[src/rtl/vma_pkg.sv]
// Shared descriptor layout for the VMA queue: {addr, cyc, flags}, with flags in the low bits.
package vma_pkg;
   localparam int CYC_W = 4;

   localparam int CYC_READ     = 3;
   localparam int CYC_WRTEST   = 2;
   localparam int CYC_WRITE    = 1;
   localparam int CYC_CACHEINH = 0;

   localparam int FLAG_USER   = 7;
   localparam int FLAG_FETCH  = 6;
   localparam int FLAG_PHYS   = 5;
   localparam int FLAG_PREV   = 4;
   localparam int FLAG_IO     = 3;
   localparam int FLAG_WRU    = 2;
   localparam int FLAG_VECT   = 1;
   localparam int FLAG_IOBYTE = 0;

   function automatic int desc_w(input int addr_w, input int flag_w);
      return addr_w + CYC_W + flag_w;
   endfunction
endpackage

[src/rtl/vma_fifo.sv]
// Generic DEPTH x W register FIFO with flush.
// push/pop/flush arrive already qualified by the clock enable.
module vma_fifo #(
   parameter int DEPTH = 4,
   parameter int W     = 32
) (
   input  logic                     clk,
   input  logic                     rst,
   input  logic                     push,
   input  logic                     pop,
   input  logic                     flush,
   input  logic [W-1:0]             din,
   output logic [W-1:0]             dout,
   output logic [$clog2(DEPTH):0]   count,
   output logic                     full
);
   localparam int PTR_W = $clog2(DEPTH);
   localparam int CNT_W = PTR_W + 1;

   logic [W-1:0]     r_mem [DEPTH];
   logic [PTR_W-1:0] r_head;
   logic [PTR_W-1:0] r_tail;
   logic [CNT_W-1:0] r_count;

   always_ff @(posedge clk or posedge rst) begin
      if (rst) begin
         r_head  <= '0;
         r_tail  <= '0;
         r_count <= '0;
         for (int i = 0; i < DEPTH; i++) r_mem[i] <= '0;
      end else if (flush) begin
         // Drop every unissued entry; storage contents are don't-care once the head catches up.
         r_head  <= r_tail;
         r_count <= '0;
      end else begin
         if (push) begin
            r_mem[r_tail] <= din;
            r_tail        <= r_tail + 1'b1;
         end
         if (pop) r_head <= r_head + 1'b1;
         case ({push, pop})
            2'b10:   r_count <= r_count + 1'b1;
            2'b01:   r_count <= r_count - 1'b1;
            default: r_count <= r_count;
         endcase
      end
   end

   assign dout  = r_mem[r_head];
   assign count = r_count;
   assign full  = (r_count == CNT_W'(DEPTH));
endmodule

[src/rtl/vma_queue.sv]
// Virtual memory address queue between microcode VMA load and the bus arbiter.
// Adds auto-increment addressing, page-fail flush, last-descriptor readback and a load strobe.
module vma_queue
   import vma_pkg::*;
#(
   parameter int ADDR_W = 20,
   parameter int DEPTH  = 4,
   parameter int FLAG_W = 8
) (
   input  logic                           clk,
   input  logic                           rst,
   input  logic                           clken,
   input  logic                           ld,
   input  logic                           ld_inc,
   input  logic [ADDR_W-1:0]              ld_addr,
   input  logic [CYC_W-1:0]               ld_cyc,
   input  logic [FLAG_W-1:0]              ld_flags,
   input  logic                           page_fail,
   output logic [ADDR_W+CYC_W+FLAG_W-1:0] vma_cur,
   output logic                           hd_valid,
   output logic [ADDR_W+CYC_W+FLAG_W-1:0] hd_desc,
   input  logic                           hd_ack,
   output logic                           full,
   output logic [$clog2(DEPTH):0]         count,
   output logic                           vma_load
);
   localparam int DESC_W = desc_w(ADDR_W, FLAG_W);

   logic [DESC_W-1:0] r_cur;
   logic              r_vma_load;
   logic [ADDR_W-1:0] w_cur_addr;
   logic [ADDR_W-1:0] w_new_addr;
   logic [DESC_W-1:0] w_desc;
   logic              w_full;
   logic              w_hd_valid;
   logic              w_pop;
   logic              w_accept;
   logic              w_flush;
   logic [$clog2(DEPTH):0] w_count;

   assign w_cur_addr = r_cur[DESC_W-1 -: ADDR_W];
   assign w_new_addr = ld_inc ? (w_cur_addr + ADDR_W'(1)) : ld_addr;
   assign w_desc     = {w_new_addr, ld_cyc, ld_flags};

   assign w_hd_valid = (w_count != '0);
   // A page fail wins over both ack and load: nothing is issued or enqueued that cycle.
   assign w_flush  = clken & page_fail;
   assign w_pop    = clken & ~page_fail & w_hd_valid & hd_ack;
   assign w_accept = clken & ld & ~page_fail & (~w_full | (w_hd_valid & hd_ack));

   vma_fifo #(.DEPTH(DEPTH), .W(DESC_W)) u_fifo (
      .clk   (clk),
      .rst   (rst),
      .push  (w_accept),
      .pop   (w_pop),
      .flush (w_flush),
      .din   (w_desc),
      .dout  (hd_desc),
      .count (w_count),
      .full  (w_full)
   );

   always_ff @(posedge clk or posedge rst) begin
      if (rst) begin
         r_cur      <= '0;
         r_vma_load <= 1'b0;
      end else if (clken) begin
         r_vma_load <= ld;
         if (w_accept) r_cur <= w_desc;
      end
   end

   assign vma_cur  = r_cur;
   assign vma_load = r_vma_load;
   assign hd_valid = w_hd_valid;
   assign full     = w_full;
   assign count    = w_count;
endmodule

[config.mk]
export PLATFORM = asap7
export DESIGN_NAME = vma_queue
export DESIGN_NICKNAME = d
export VERILOG_FILES = /design/src/rtl/vma_pkg.sv /design/src/rtl/vma_fifo.sv /design/src/rtl/vma_queue.sv
export SDC_FILE = /design/constraint.sdc
export NUM_CORES = 1
export LEC_CHECK = 0
export ABC_AREA = 1
export BUFFER_PORTS_ARGS = -buffer_cell BUFx4_ASAP7_75t_R
export CELL_PAD_IN_SITES_DETAIL_PLACEMENT = 1
export CELL_PAD_IN_SITES_GLOBAL_PLACEMENT = 1
export CORE_MARGIN = 2.5
export CORE_UTILIZATION = 52
export CORNER = BC
export CTS_CLUSTER_DIAMETER = 5
export DETAILED_ROUTE_END_ITERATION = 10
export GPL_ROUTABILITY_DRIVEN = 0
export MAX_ROUTING_LAYER = M5
export PLACE_DENSITY = 0.91
export SLEW_MARGIN = 15
export SYNTH_ARGS = -nofsm -noshare
export SYNTH_HDL_FRONTEND = slang
export SYNTH_SLANG_ARGS = --single-unit
[constraint.sdc]
# times in ps, capacitances in fF
create_clock -name clk -period 820 [get_ports clk]
set_input_delay 0 -clock clk [delete_from_list [all_inputs] [get_ports clk]]
set_output_delay 0 -clock clk [all_outputs]
set_load 10 [all_outputs]
======== Word-level counts from Yosys, hierarchy flattened ========
Index checks and enable logic that the tools add are counted.
operators by class
  reductions and logical operators ........ 6
  $lt $le $gt $ge ......................... 3
  muxes and demuxes ....................... 11
  $add $sub $neg .......................... 5
  bitwise operators ....................... 14
  eq/ne operators ......................... 3
operators with widths
  kind                                                        count
  bitwise mux 128 bit                                         1
  2-to-1 mux 32 bit                                           3
  binary-select mux 32 bit (select 2 bit)                     1
  demux 32 bit (select 2 bit)                                 1
  adder 20 x 1 -> 20 bit, second input constant               1
  2-to-1 mux 20 bit                                           1
  AND 1 bit                                                   8
  >= comparator 3 bit, second input constant                  2
  NOT 2 -> 3 bit                                              2
  one-hot mux 3 bit (2 select lines)                          1
  nonzero test 3 bit                                          2
  adder 2 x 1 -> 2 bit, second input constant                 2
  2-to-1 mux 2 bit                                            2
  AND reduction 2 bit                                         2
  adder 3 x 1 -> 3 bit, second input constant                 1
  == test 3 bit, second input constant                        1
  less-than comparator 3 x 1 -> 1 bit, second input constant  1
  2-to-1 mux 3 bit                                            1
  NOT 1 bit                                                   3
  subtractor 3 x 1 -> 3 bit, second input constant            1
  == test 2 x 1 -> 1 bit, second input constant               1
  == test 2 bit, second input constant                        1
  nonzero test 2 bit                                          1
  logical AND 1 bit                                           1
  OR 1 bit                                                    1
word-level totals
  input bits .............................. 39
  output and inout port bits .............. 70
  bits in registers ....................... 168
  logic and storage cells ................. 51

======== Longest topological paths before layout ========
Gate-level depths: netlist of run 1.
  word-level depth ........................ 7
  gate-level depth with buffers ........... 9

======== Modules after synthesis ========
A second synthesis of run 1 with hierarchy kept.
unflattened totals
  cell total of the unflattened synthesis .. 937
  area total of the unflattened synthesis .. 134.209 µm²
modules (own cells, without submodules)
  module     area each (µm²)  cells each  instances
  vma_fifo   99.581           649         1
  vma_queue  34.628           288         1

======== Least setup slack after synthesis of run 1 ========
OpenSTA, ideal clock, no wires.
  kind .................................... reg2reg
  start ................................... reg u_fifo.r_count[1] (netlist: u_fifo.count[1])
  end ..................................... reg u_fifo.r_count[0] (netlist: u_fifo.count[0])
  period minus slack after synthesis ...... 215.5 ps
  required time ........................... 805.2 ps
  cell stages (with the launch flop) ...... 7
  setup time .............................. 14.8 ps
  buffers on the path ..................... 0
  slack ................................... 604.5 ps
  arrival time ............................ 200.7 ps
  cell sequence ........................... DFFASRHQNx1 -> AND2x4 -> NAND2x1 -> AND3x1 -> NAND2x1 -> NAND3x1 -> OA21x2
between the ends
  cells in the longest elaborated chain, start to end .. 7
  elaborated cells on any way between the ends .. 13
  classes of those cells .................. eq/ne (3); mux (2); bitwise (6); reduce/logical (2)
RTL lines
  what                                                            RTL line         source
  start: declaration                                              vma_fifo.sv:23   logic [CNT_W-1:0] r_count;
  start signal: assignment                                        vma_fifo.sv:42   2'b10: r_count <= r_count + 1'b1;
  start signal: assignment                                        vma_fifo.sv:43   2'b01: r_count <= r_count - 1'b1;
  start signal: assignment                                        vma_fifo.sv:44   default: r_count <= r_count;
  nonzero test 3 bit (*)                                          vma_queue.sv:45  assign w_hd_valid = (w_count != '0);
  net hd_valid                                                    vma_queue.sv:20  output logic hd_valid,
  AND 1 bit                                                       vma_queue.sv:49  assign w_accept = clken & ld & ~page_fail & (~w_full | (w_hd_valid & hd_ack));
  OR 1 bit                                                        vma_queue.sv:49
  AND 1 bit                                                       vma_queue.sv:49
  == test 2 x 1 -> 1 bit / == test 2 bit (equally long branches)  vma_fifo.sv:41   case ({push, pop})
  one-hot mux 3 bit (2 select lines)                              vma_fifo.sv:41
  2-to-1 mux 3 bit                                                vma_fifo.sv:31   end else if (flush) begin
Mark *: on every way through the listed nets, which the timed path passes. The rest lies on a longest branch.
A chain may end at the register's enable or synchronous reset.

======== Worst setup path after layout of run 1 ========
  start ................................... reg u_fifo.r_count[1] (netlist: u_fifo.count[1])
  end ..................................... reg u_fifo.r_mem[47] in the netlist's numbering
between the ends
  cells in the longest elaborated chain, start to end .. 5
  elaborated cells on any way between the ends .. 7
  classes of those cells .................. eq/ne (1); bitwise (4); reduce/logical (2)
RTL lines
  what                                                        RTL line                         source
  nonzero test 3 bit / == test 3 bit (equally long branches)  vma_queue.sv:45, vma_fifo.sv:51
  AND 1 bit / NOT 1 bit (equally long branches)               vma_queue.sv:49
  OR 1 bit (*)                                                vma_queue.sv:49
  AND 1 bit (*)                                               vma_queue.sv:49
  AND reduction 2 bit (no source line) (*)                    n/a
  end signal: indexed assignment                              vma_fifo.sv:37                   r_mem[r_tail] <= din;
  end: declaration                                            vma_fifo.sv:20                   logic [W-1:0] r_mem [DEPTH];
Mark *: on every way between the ends. The rest lies on a longest branch, timed or not.

==> results of run 1 <==
==> synth_stat cells (all sizes together) <==
| master | count |
|---|---|
| AOI21 | 88 |
| NAND2 | 85 |
| AND3 | 3 |
| AOI22 | 8 |
| OAI21 | 7 |
| AO21 | 198 |
| INV | 57 |
| OAI22 | 2 |
| XOR2 | 2 |
| DFFASRHQN | 168 |
| AND4 | 1 |
| BUF | 55 |
| TIEHI | 1 |
| AO32 | 1 |
| OA21 | 38 |
| NAND3 | 4 |
| NOR3 | 1 |
| OR2 | 1 |
| AO22 | 1 |
| NOR2 | 93 |
| AND2 | 82 |
==> report_power, final <==
| group | switching, mW | total (mW) | internal [mW] |
|---|---|---|---|
| Combinational | 0.571 | 1.01 | 0.441 |
| Sequential | 0.116 | 0.627 | 0.511 |
| Clock | 0.120 | 0.280 | 0.160 |
==> logic make-up (layout without fill, tap and decap cells) <==
kind of cell,after synthesis,in the layout,synth area share
AO/OA/AOI/OAI,343,343,0.2608
AND/OR/NAND/NOR,270,270,0.1882
flip-flops,168,168,0.4886
buffers and inverters,112,343,0.05963
XOR/XNOR,2,2,0.002461
other,1,168,0.0003356
==> cell type report <==
class	count	area share
Timing Repair Buffer	254	0.1348
Tap cell	114	0.02039
Clock buffer	27	0.02925
Clock inverter	5	0.002504
Inverter	57	0.01646
Tie cell	168	0.04508
Sequential cell	168	0.3907
Multi-Input combinational cell	615	0.3609
==> cells in the final DEF (no fill, tap or decap), types with 2 or more instances in the layout <==
| cell type | Yosys | layout |
|---|---|---|
| OAI21x1 | 7 | 7 |
| INVx2 | 5 | 5 |
| NAND3x1 | 4 | 4 |
| DFFASRHQNx1 | 168 | 168 |
| NAND2x2 | 6 | 6 |
| TIEHIx1 | 1 | 168 |
| INVx3 | 3 | 6 |
| AND2x2 | 81 | 81 |
| AOI21x1 | 88 | 88 |
| AND3x1 | 3 | 3 |
| AO21x1 | 198 | 198 |
| BUFx2 | 39 | 145 |
| NAND2x1 | 79 | 79 |
| BUFx4 | 0 | 109 |
| NOR2x2 | 2 | 2 |
| INVx4 | 0 | 3 |
| BUFx8 | 0 | 5 |
| AOI22x1 | 8 | 8 |
| XOR2x2 | 2 | 2 |
| INVx1 | 49 | 48 |
| BUFx3 | 9 | 4 |
| OAI22x1 | 2 | 2 |
| BUFx10 | 0 | 16 |
| OA21x2 | 38 | 38 |
| NOR2x1 | 91 | 91 |
==> metal layers <==
| metal | part of all wire | vias up | wire, um | GRT usage |
|---|---|---|---|---|
| M1 | - | 3554 | - | - |
| M2 | 0.31 | 5648 | 1150 | 0.2145 |
| M3 | 0.55 | 846 | 2052 | 0.2343 |
| M4 | 0.11 | 108 | 406 | 0.02108 |
| M5 | 0.030 | 0 | 112 | 0.02215 |
| M6 | 0 | 0 | 0 | - |
| M7 | 0 | - | 0 | - |
==> sequential cells by signal (all words and copies together), names as in the netlist <==
register	flops
u_fifo.r_tail	2
vma_load	1
u_fifo.r_mem	128
u_fifo.count	3
u_fifo.r_head	2
vma_cur	32
==> path summary, 6_finish.rpt <==
kind                             startpoint          endpoint
max                         u_fifo.count[1]  u_fifo.r_mem[47]
min                              ld_addr[1]  u_fifo.r_mem[13]
max reg2reg                 u_fifo.count[1]  u_fifo.r_mem[47]
min reg2reg                u_fifo.r_mem[94]  u_fifo.r_mem[94]
max in group asynchronous               rst  u_fifo.r_mem[49]
min in group asynchronous               rst        vma_cur[0]
==> metrics by stage <==
stage | total power, mW | cell area, um^2 | std cells | utilization
final | 1.919 | 163.0 | 1408 | 0.6718
after global routing | 1.968 | 163.0 | 1408 | 0.6718
after CTS | 1.899 | 162.9 | 1407 | 0.6715
after detailed placement | 1.596 | 147.6 | 1235 | 0.6081
after global placement | 1.582 | 147.2 | 1234 | 0.6068
after floorplan | 1.406 | 137.6 | 1063 | -
==> worst reg2reg max path: cells and delay by family (launching register included) <==
family | cells | stage delay (ps)
AO/OA/AOI/OAI | 2 | 60
AND/OR/NAND/NOR | 4 | 146
buffers and inverters | 2 | 182
flip-flops | 1 | 56
==> what timing repair did <==
action	4_1_cts	5_1_grt
endpoints found under the hold margin	211	1
hold buffers	140	1
setup endpoints to repair	0	0
resized for setup	0	0
==> impl_metrics.tcl, run 1 <==
set metrics [dict create \
    status "complete, no violations" \
    cp.required_ps 867 \
    ir_worst_vdd_mv 4.191 \
    power_density_nw_per_um2 11770 \
    tns_ps 0 \
    wl_mm 3.722 \
    routedWlPerCell_um 2.643 \
    fill_cells 1861 \
    cp_num_buf_inv 2 \
    h-tree-depth 4 \
    final-setup-viol-count 0 \
    cp_top_family "buffers and inverters" \
    insertedDiodeCount 0 \
    drt_iter0_markers 365 \
    drive_gt1_frac 0.3292 \
    grt_overflow 0 \
    clockBufferDepth 2 \
    hold_path.class "in2reg" \
    via_count 10160 \
    layout.area.seq_um2 63.69 \
    clk_pin_slew_ps 14 \
    synth-seq-cells 168 \
    vias_per_cell 7.213 \
    grt_max_degree 74 \
    synth_area_leader_cell "DFFASRHQNx1" \
    initial_core_util 0.5371 \
    multi_input_area_um2 58.83 \
    post-route-period-util 0.5619 \
    fmax_mhz 2170 \
    cp.arrival_ps 508 \
    cp_num_cells 8 \
    synth.top_cell.area_share 0.4886 \
    drv_slew 0 \
    worst_path_largest_cell_delay_ps 84 \
    reg2regPathDepth 8 \
    clk_latency_ps 63 \
    ys_types 29 \
    syn_inst 896 \
    cts_tree "done" \
    pin_count 109 \
    die-area_um2 433.9 \
    maxCapViolations 0 \
    endpoint_kind "register" \
    ys_warn_count 1 \
    crit_path_top_delay_cell "NAND2x2" \
    cts_buffers 17 \
    finalWorstPathRequiredPeriod_ps 460.8 \
    cts-root-buf "BUFx4" \
    grt_pass1_wl_mm 5.673 \
    cp_cell_sequence "AND2x4 -> NAND2x1 -> OA21x2 -> BUFx3 -> NAND2x2 -> INVx2 -> NOR2x1 -> AO21x1" \
    slew_headroom 0.2724 \
    avgSynthCellArea_um2 0.1455 \
    r2r_slack_ps 359 \
    std_cell_rows 57 \
    worstMarginPinSlew_ps 232.8 \
    ys_seq_area_frac 0.4886 \
    setup_slack_ps 359.2 \
    die_w_um 20.83 \
    min_path_cells 5 \
    dp_hpwl_mm 2.037 \
    grt.total_usage 0.1334 \
    core_um2 242.7 \
    io_buffers 108 \
    crit_fanout 45 \
    nNetsFinal 1320 \
    drtAntennaViolNets 0 \
    area_delta_synth_final_pct 25.08 \
    die_h_um 20.83 \
    timing.hold.ws_ps 1.732 \
    cts_setup_buffers 0 \
    drc 0 \
    hold_viol 0 \
    grt_pass1_vias 9599 \
    path_class "reg2reg" \
    rsz0062_at_grt "false" \
    fin_skew_ps 4.839 \
    clkSinkCount 168 \
    drt_pass1_iterations 4 \
    startpoint_type "register" \
    synth_area_um2 130.3 \
    leakagePower_nw 81.25 \
    pre_cts_slack_ps 393.1 \
    synth_area_leaders "DFFASRHQNx1 49%, AO21x1 13%, AOI21x1 7.9%, NOR2x1 6.1%, AND2x2 5.4%" \
]
No activity file was read; power rests on OpenSTA's default activity.
==> inputs of run 2 (changes only) <==
Settings changed: ABC_AREA 1 to 0, CORE_UTILIZATION 52 to 43, PLACE_DENSITY 0.91 to 0.82.
Clock period 820 ps to 377 ps, I/O delays scaled along.
==> run 2 against run 1 <==
Net effect: non-clock buffer count unchanged; wire length shrank 3.9%; power increased by 120%; count of clock-buffer cells in the layout down 10.
==> impl_metrics.tcl, run 2 <==
set metrics [dict create \
    status "complete, no violations" \
    fill_cells 2205 \
    cp_cell_sequence "INVx1 -> AND4x1 -> OR4x2 -> BUFx6f -> NAND2x1 -> OA21x2 -> BUFx2" \
    ys_seq_area_frac 0.4625 \
    crit_path_top_delay_cell "OR4x2" \
    avgSynthCellArea_um2 0.1380 \
    finalNonFillerCells 1500 \
    finalWorstPathRequiredPeriod_ps 319.2 \
    wl_m4_um 327 \
    cts_tree "done" \
    reg2regPathDepth 7 \
    rsz0062_at_grt "false" \
    cp.arrival_ps 370 \
    slew_headroom 0.3726 \
    cts_resized 0 \
    cp_top_family "simple AND/OR/NAND/NOR gates" \
    fmax_mhz 3132 \
    synth_area_leaders "DFFASRHQNx1 46%, OA21x2 8.7%, NAND2x1 7.7%, AO21x1 5.9%, INVx1 3.6%" \
    drc 0 \
    insertedDiodeCount 0 \
    path_class "reg2reg" \
    wl_m3_mm 1.836 \
    grt_pass1_vias 9975 \
    die-area_um2 524.2 \
    vias_per_cell 7.063 \
    startpoint_type "register" \
    min_path_cells 6 \
    power_density_nw_per_um2 24580 \
    layout.area.seq_um2 63.69 \
    leakagePower_nw 88.72 \
    synth_area_leader_cell "DFFASRHQNx1" \
    hold_path.class "in2reg" \
    clk_pin_slew_ps 15 \
    cp.required_ps 428 \
    cp_num_cells 7 \
    yosys-top-cells-count "168 x DFFASRHQNx1, 121 x NAND2x1, 118 x OA21x2" \
    wl_mm 3.575 \
    regMostFlops "u_fifo.r_mem" \
    routedWlPerCell_um 2.383 \
    final-setup-viol-count 0 \
    fin_skew_ps 5.137 \
    tns_ps 0 \
    largest_register_ffs 128 \
    worst_path_largest_cell_delay_ps 80 \
    clkSinkCount 168 \
    synth_async_sr_flop_share 1.000 \
    layout_common_cells "168 x DFFASRHQNx1, 168 x TIEHIx1, 126 x BUFx2" \
    synth-seq-cells 168 \
    ir_worst_vdd_mv 5.077 \
    worstMarginPinSlew_ps 200.8 \
    via_count 10600 \
    drt_pass1_iterations 6 \
    endpoint_kind "register" \
    die_w_um 22.90 \
    io_buffers 108 \
    yosysMostFrequentCell "DFFASRHQNx1" \
    ys_types 33 \
    dp.cells 1342 \
    drive_gt1_frac 0.3964 \
    cts-root-buf "BUFx4" \
    core_um2 312.7 \
    ys_warn_count 1 \
    multi_input_area_um2 62.81 \
    drt_iter0_markers 224 \
    ys.flop_type "DFFASRHQNx1" \
    drv_slew 0 \
    synth_area_um2 137.7 \
    dp_hpwl_mm 2.381 \
    h-tree-depth 4 \
    std_cell_rows 65 \
    initial_core_util 0.4403 \
    r2r_slack_ps 58 \
    grt_pass1_wl_mm 5.514 \
    clockBufferDepth 2 \
    maxCapViolations 0 \
    synth.top_cell.area_share 0.4625 \
    drtAntennaViolNets 0 \
    syn_inst 998 \
    clk_latency_ps 65 \
    hold_viol 0 \
    grt_max_degree 66 \
    pin_count 109 \
    die_h_um 22.90 \
    drt-m2-wl_mm 1.336 \
    grt_overflow 0 \
    crit_fanout 34 \
    cts_buffers 17 \
    cp_num_buf_inv 3 \
    area_delta_synth_final_pct 24.28 \
    grt.total_usage 0.1054 \
    post-route-period-util 0.8468 \
    nNetsFinal 1396 \
]
==> run 2: changes by cell type after synthesis, sizes merged, moves of 34 or more <==
cell and delta:
AO21 -105, AOI21 -81, OA21 +80, INV +56, NOR2 -50, OA211 +40
NAND2 +36, AND2 -34
==> run 2: kinds of logic (layout without fill, tap and decap cells) <==
group                  Yosys count  in the layout  synth area share
AO/OA/AOI/OAI                  300            300            0.2313
XOR/XNOR                        11             11           0.01281
buffers and inverters          194            399           0.08131
flip-flops                     168            168            0.4625
other                            1            168         0.0003176
AND/OR/NAND/NOR                324            324            0.2118
==> run 2: per-layer routing <==
metal	vias to the layer above	global-route usage	part of all wire
M1	3862	-	-
M2	6036	0.1802	0.37
M3	608	0.1735	0.51
M4	89	0.02258	0.091
M5	0	0.01453	0.021
M6	0	-	0
M7	-	-	0
==> run 2: power breakdown <==
| part | leakage (nW) | switching (mW) | internal (mW) |
|---|---|---|---|
| clock | 4.48 | 0.306 | 0.284 |
| sequential | 20.5 | 0.254 | 1.10 |
| combinational | 63.7 | 1.23 | 1.03 |
==> run 2: through the flow <==
step	hold WS, ps	setup slack [ps]	cell area, um^2	power, mW	util
after floorplan	4.884	61.05	145.0	3.133	-
after global placement	25.18	84.63	155.7	3.556	0.4979
after detailed placement	25.17	77.46	155.7	3.578	0.4979
after CTS	1.342	67.43	171.1	4.220	0.5470
after global routing	2.204	56.56	171.1	4.334	0.5472
final	3.883	57.75	171.1	4.206	0.5472
==> run 2: final timing paths <==
check / start / to
setup / recovery: u_fifo.count[2] / u_fifo.r_mem[39]
hold / removal: ld_addr[12] / u_fifo.r_mem[120]
setup reg to reg: u_fifo.count[2] / u_fifo.r_mem[39]
hold reg to reg: u_fifo.r_mem[29] / u_fifo.r_mem[29]
max in group asynchronous: rst / u_fifo.r_mem[64]
min in group asynchronous: rst / u_fifo.r_mem[116]
==> run 2: timing repair <==
item | in CTS | in global routing
hold buffers | 125 | 1
setup buffers | 0 | 0
endpoints found under the hold margin | 224 | 3
==> run 2: final cells by class <==
class                   count  share of cell area
clock buffers              17             0.01968
clock inverters            15             0.01670
inverters                 113             0.02905
multi-input cells         635              0.3670
flip-flops and latches    168              0.3721
well taps                 130             0.02215
tie cells                 168             0.04294
repair buffers            254              0.1303
==> run 2: worst register-to-register path, stage delays in order (launching register included) <==
cell	delay [ps]
DFFASRHQNx1	59
INVx1	14
AND4x1	48
OR4x2	83
BUFx6f	39
NAND2x1	32
OA21x2	17
BUFx2	13
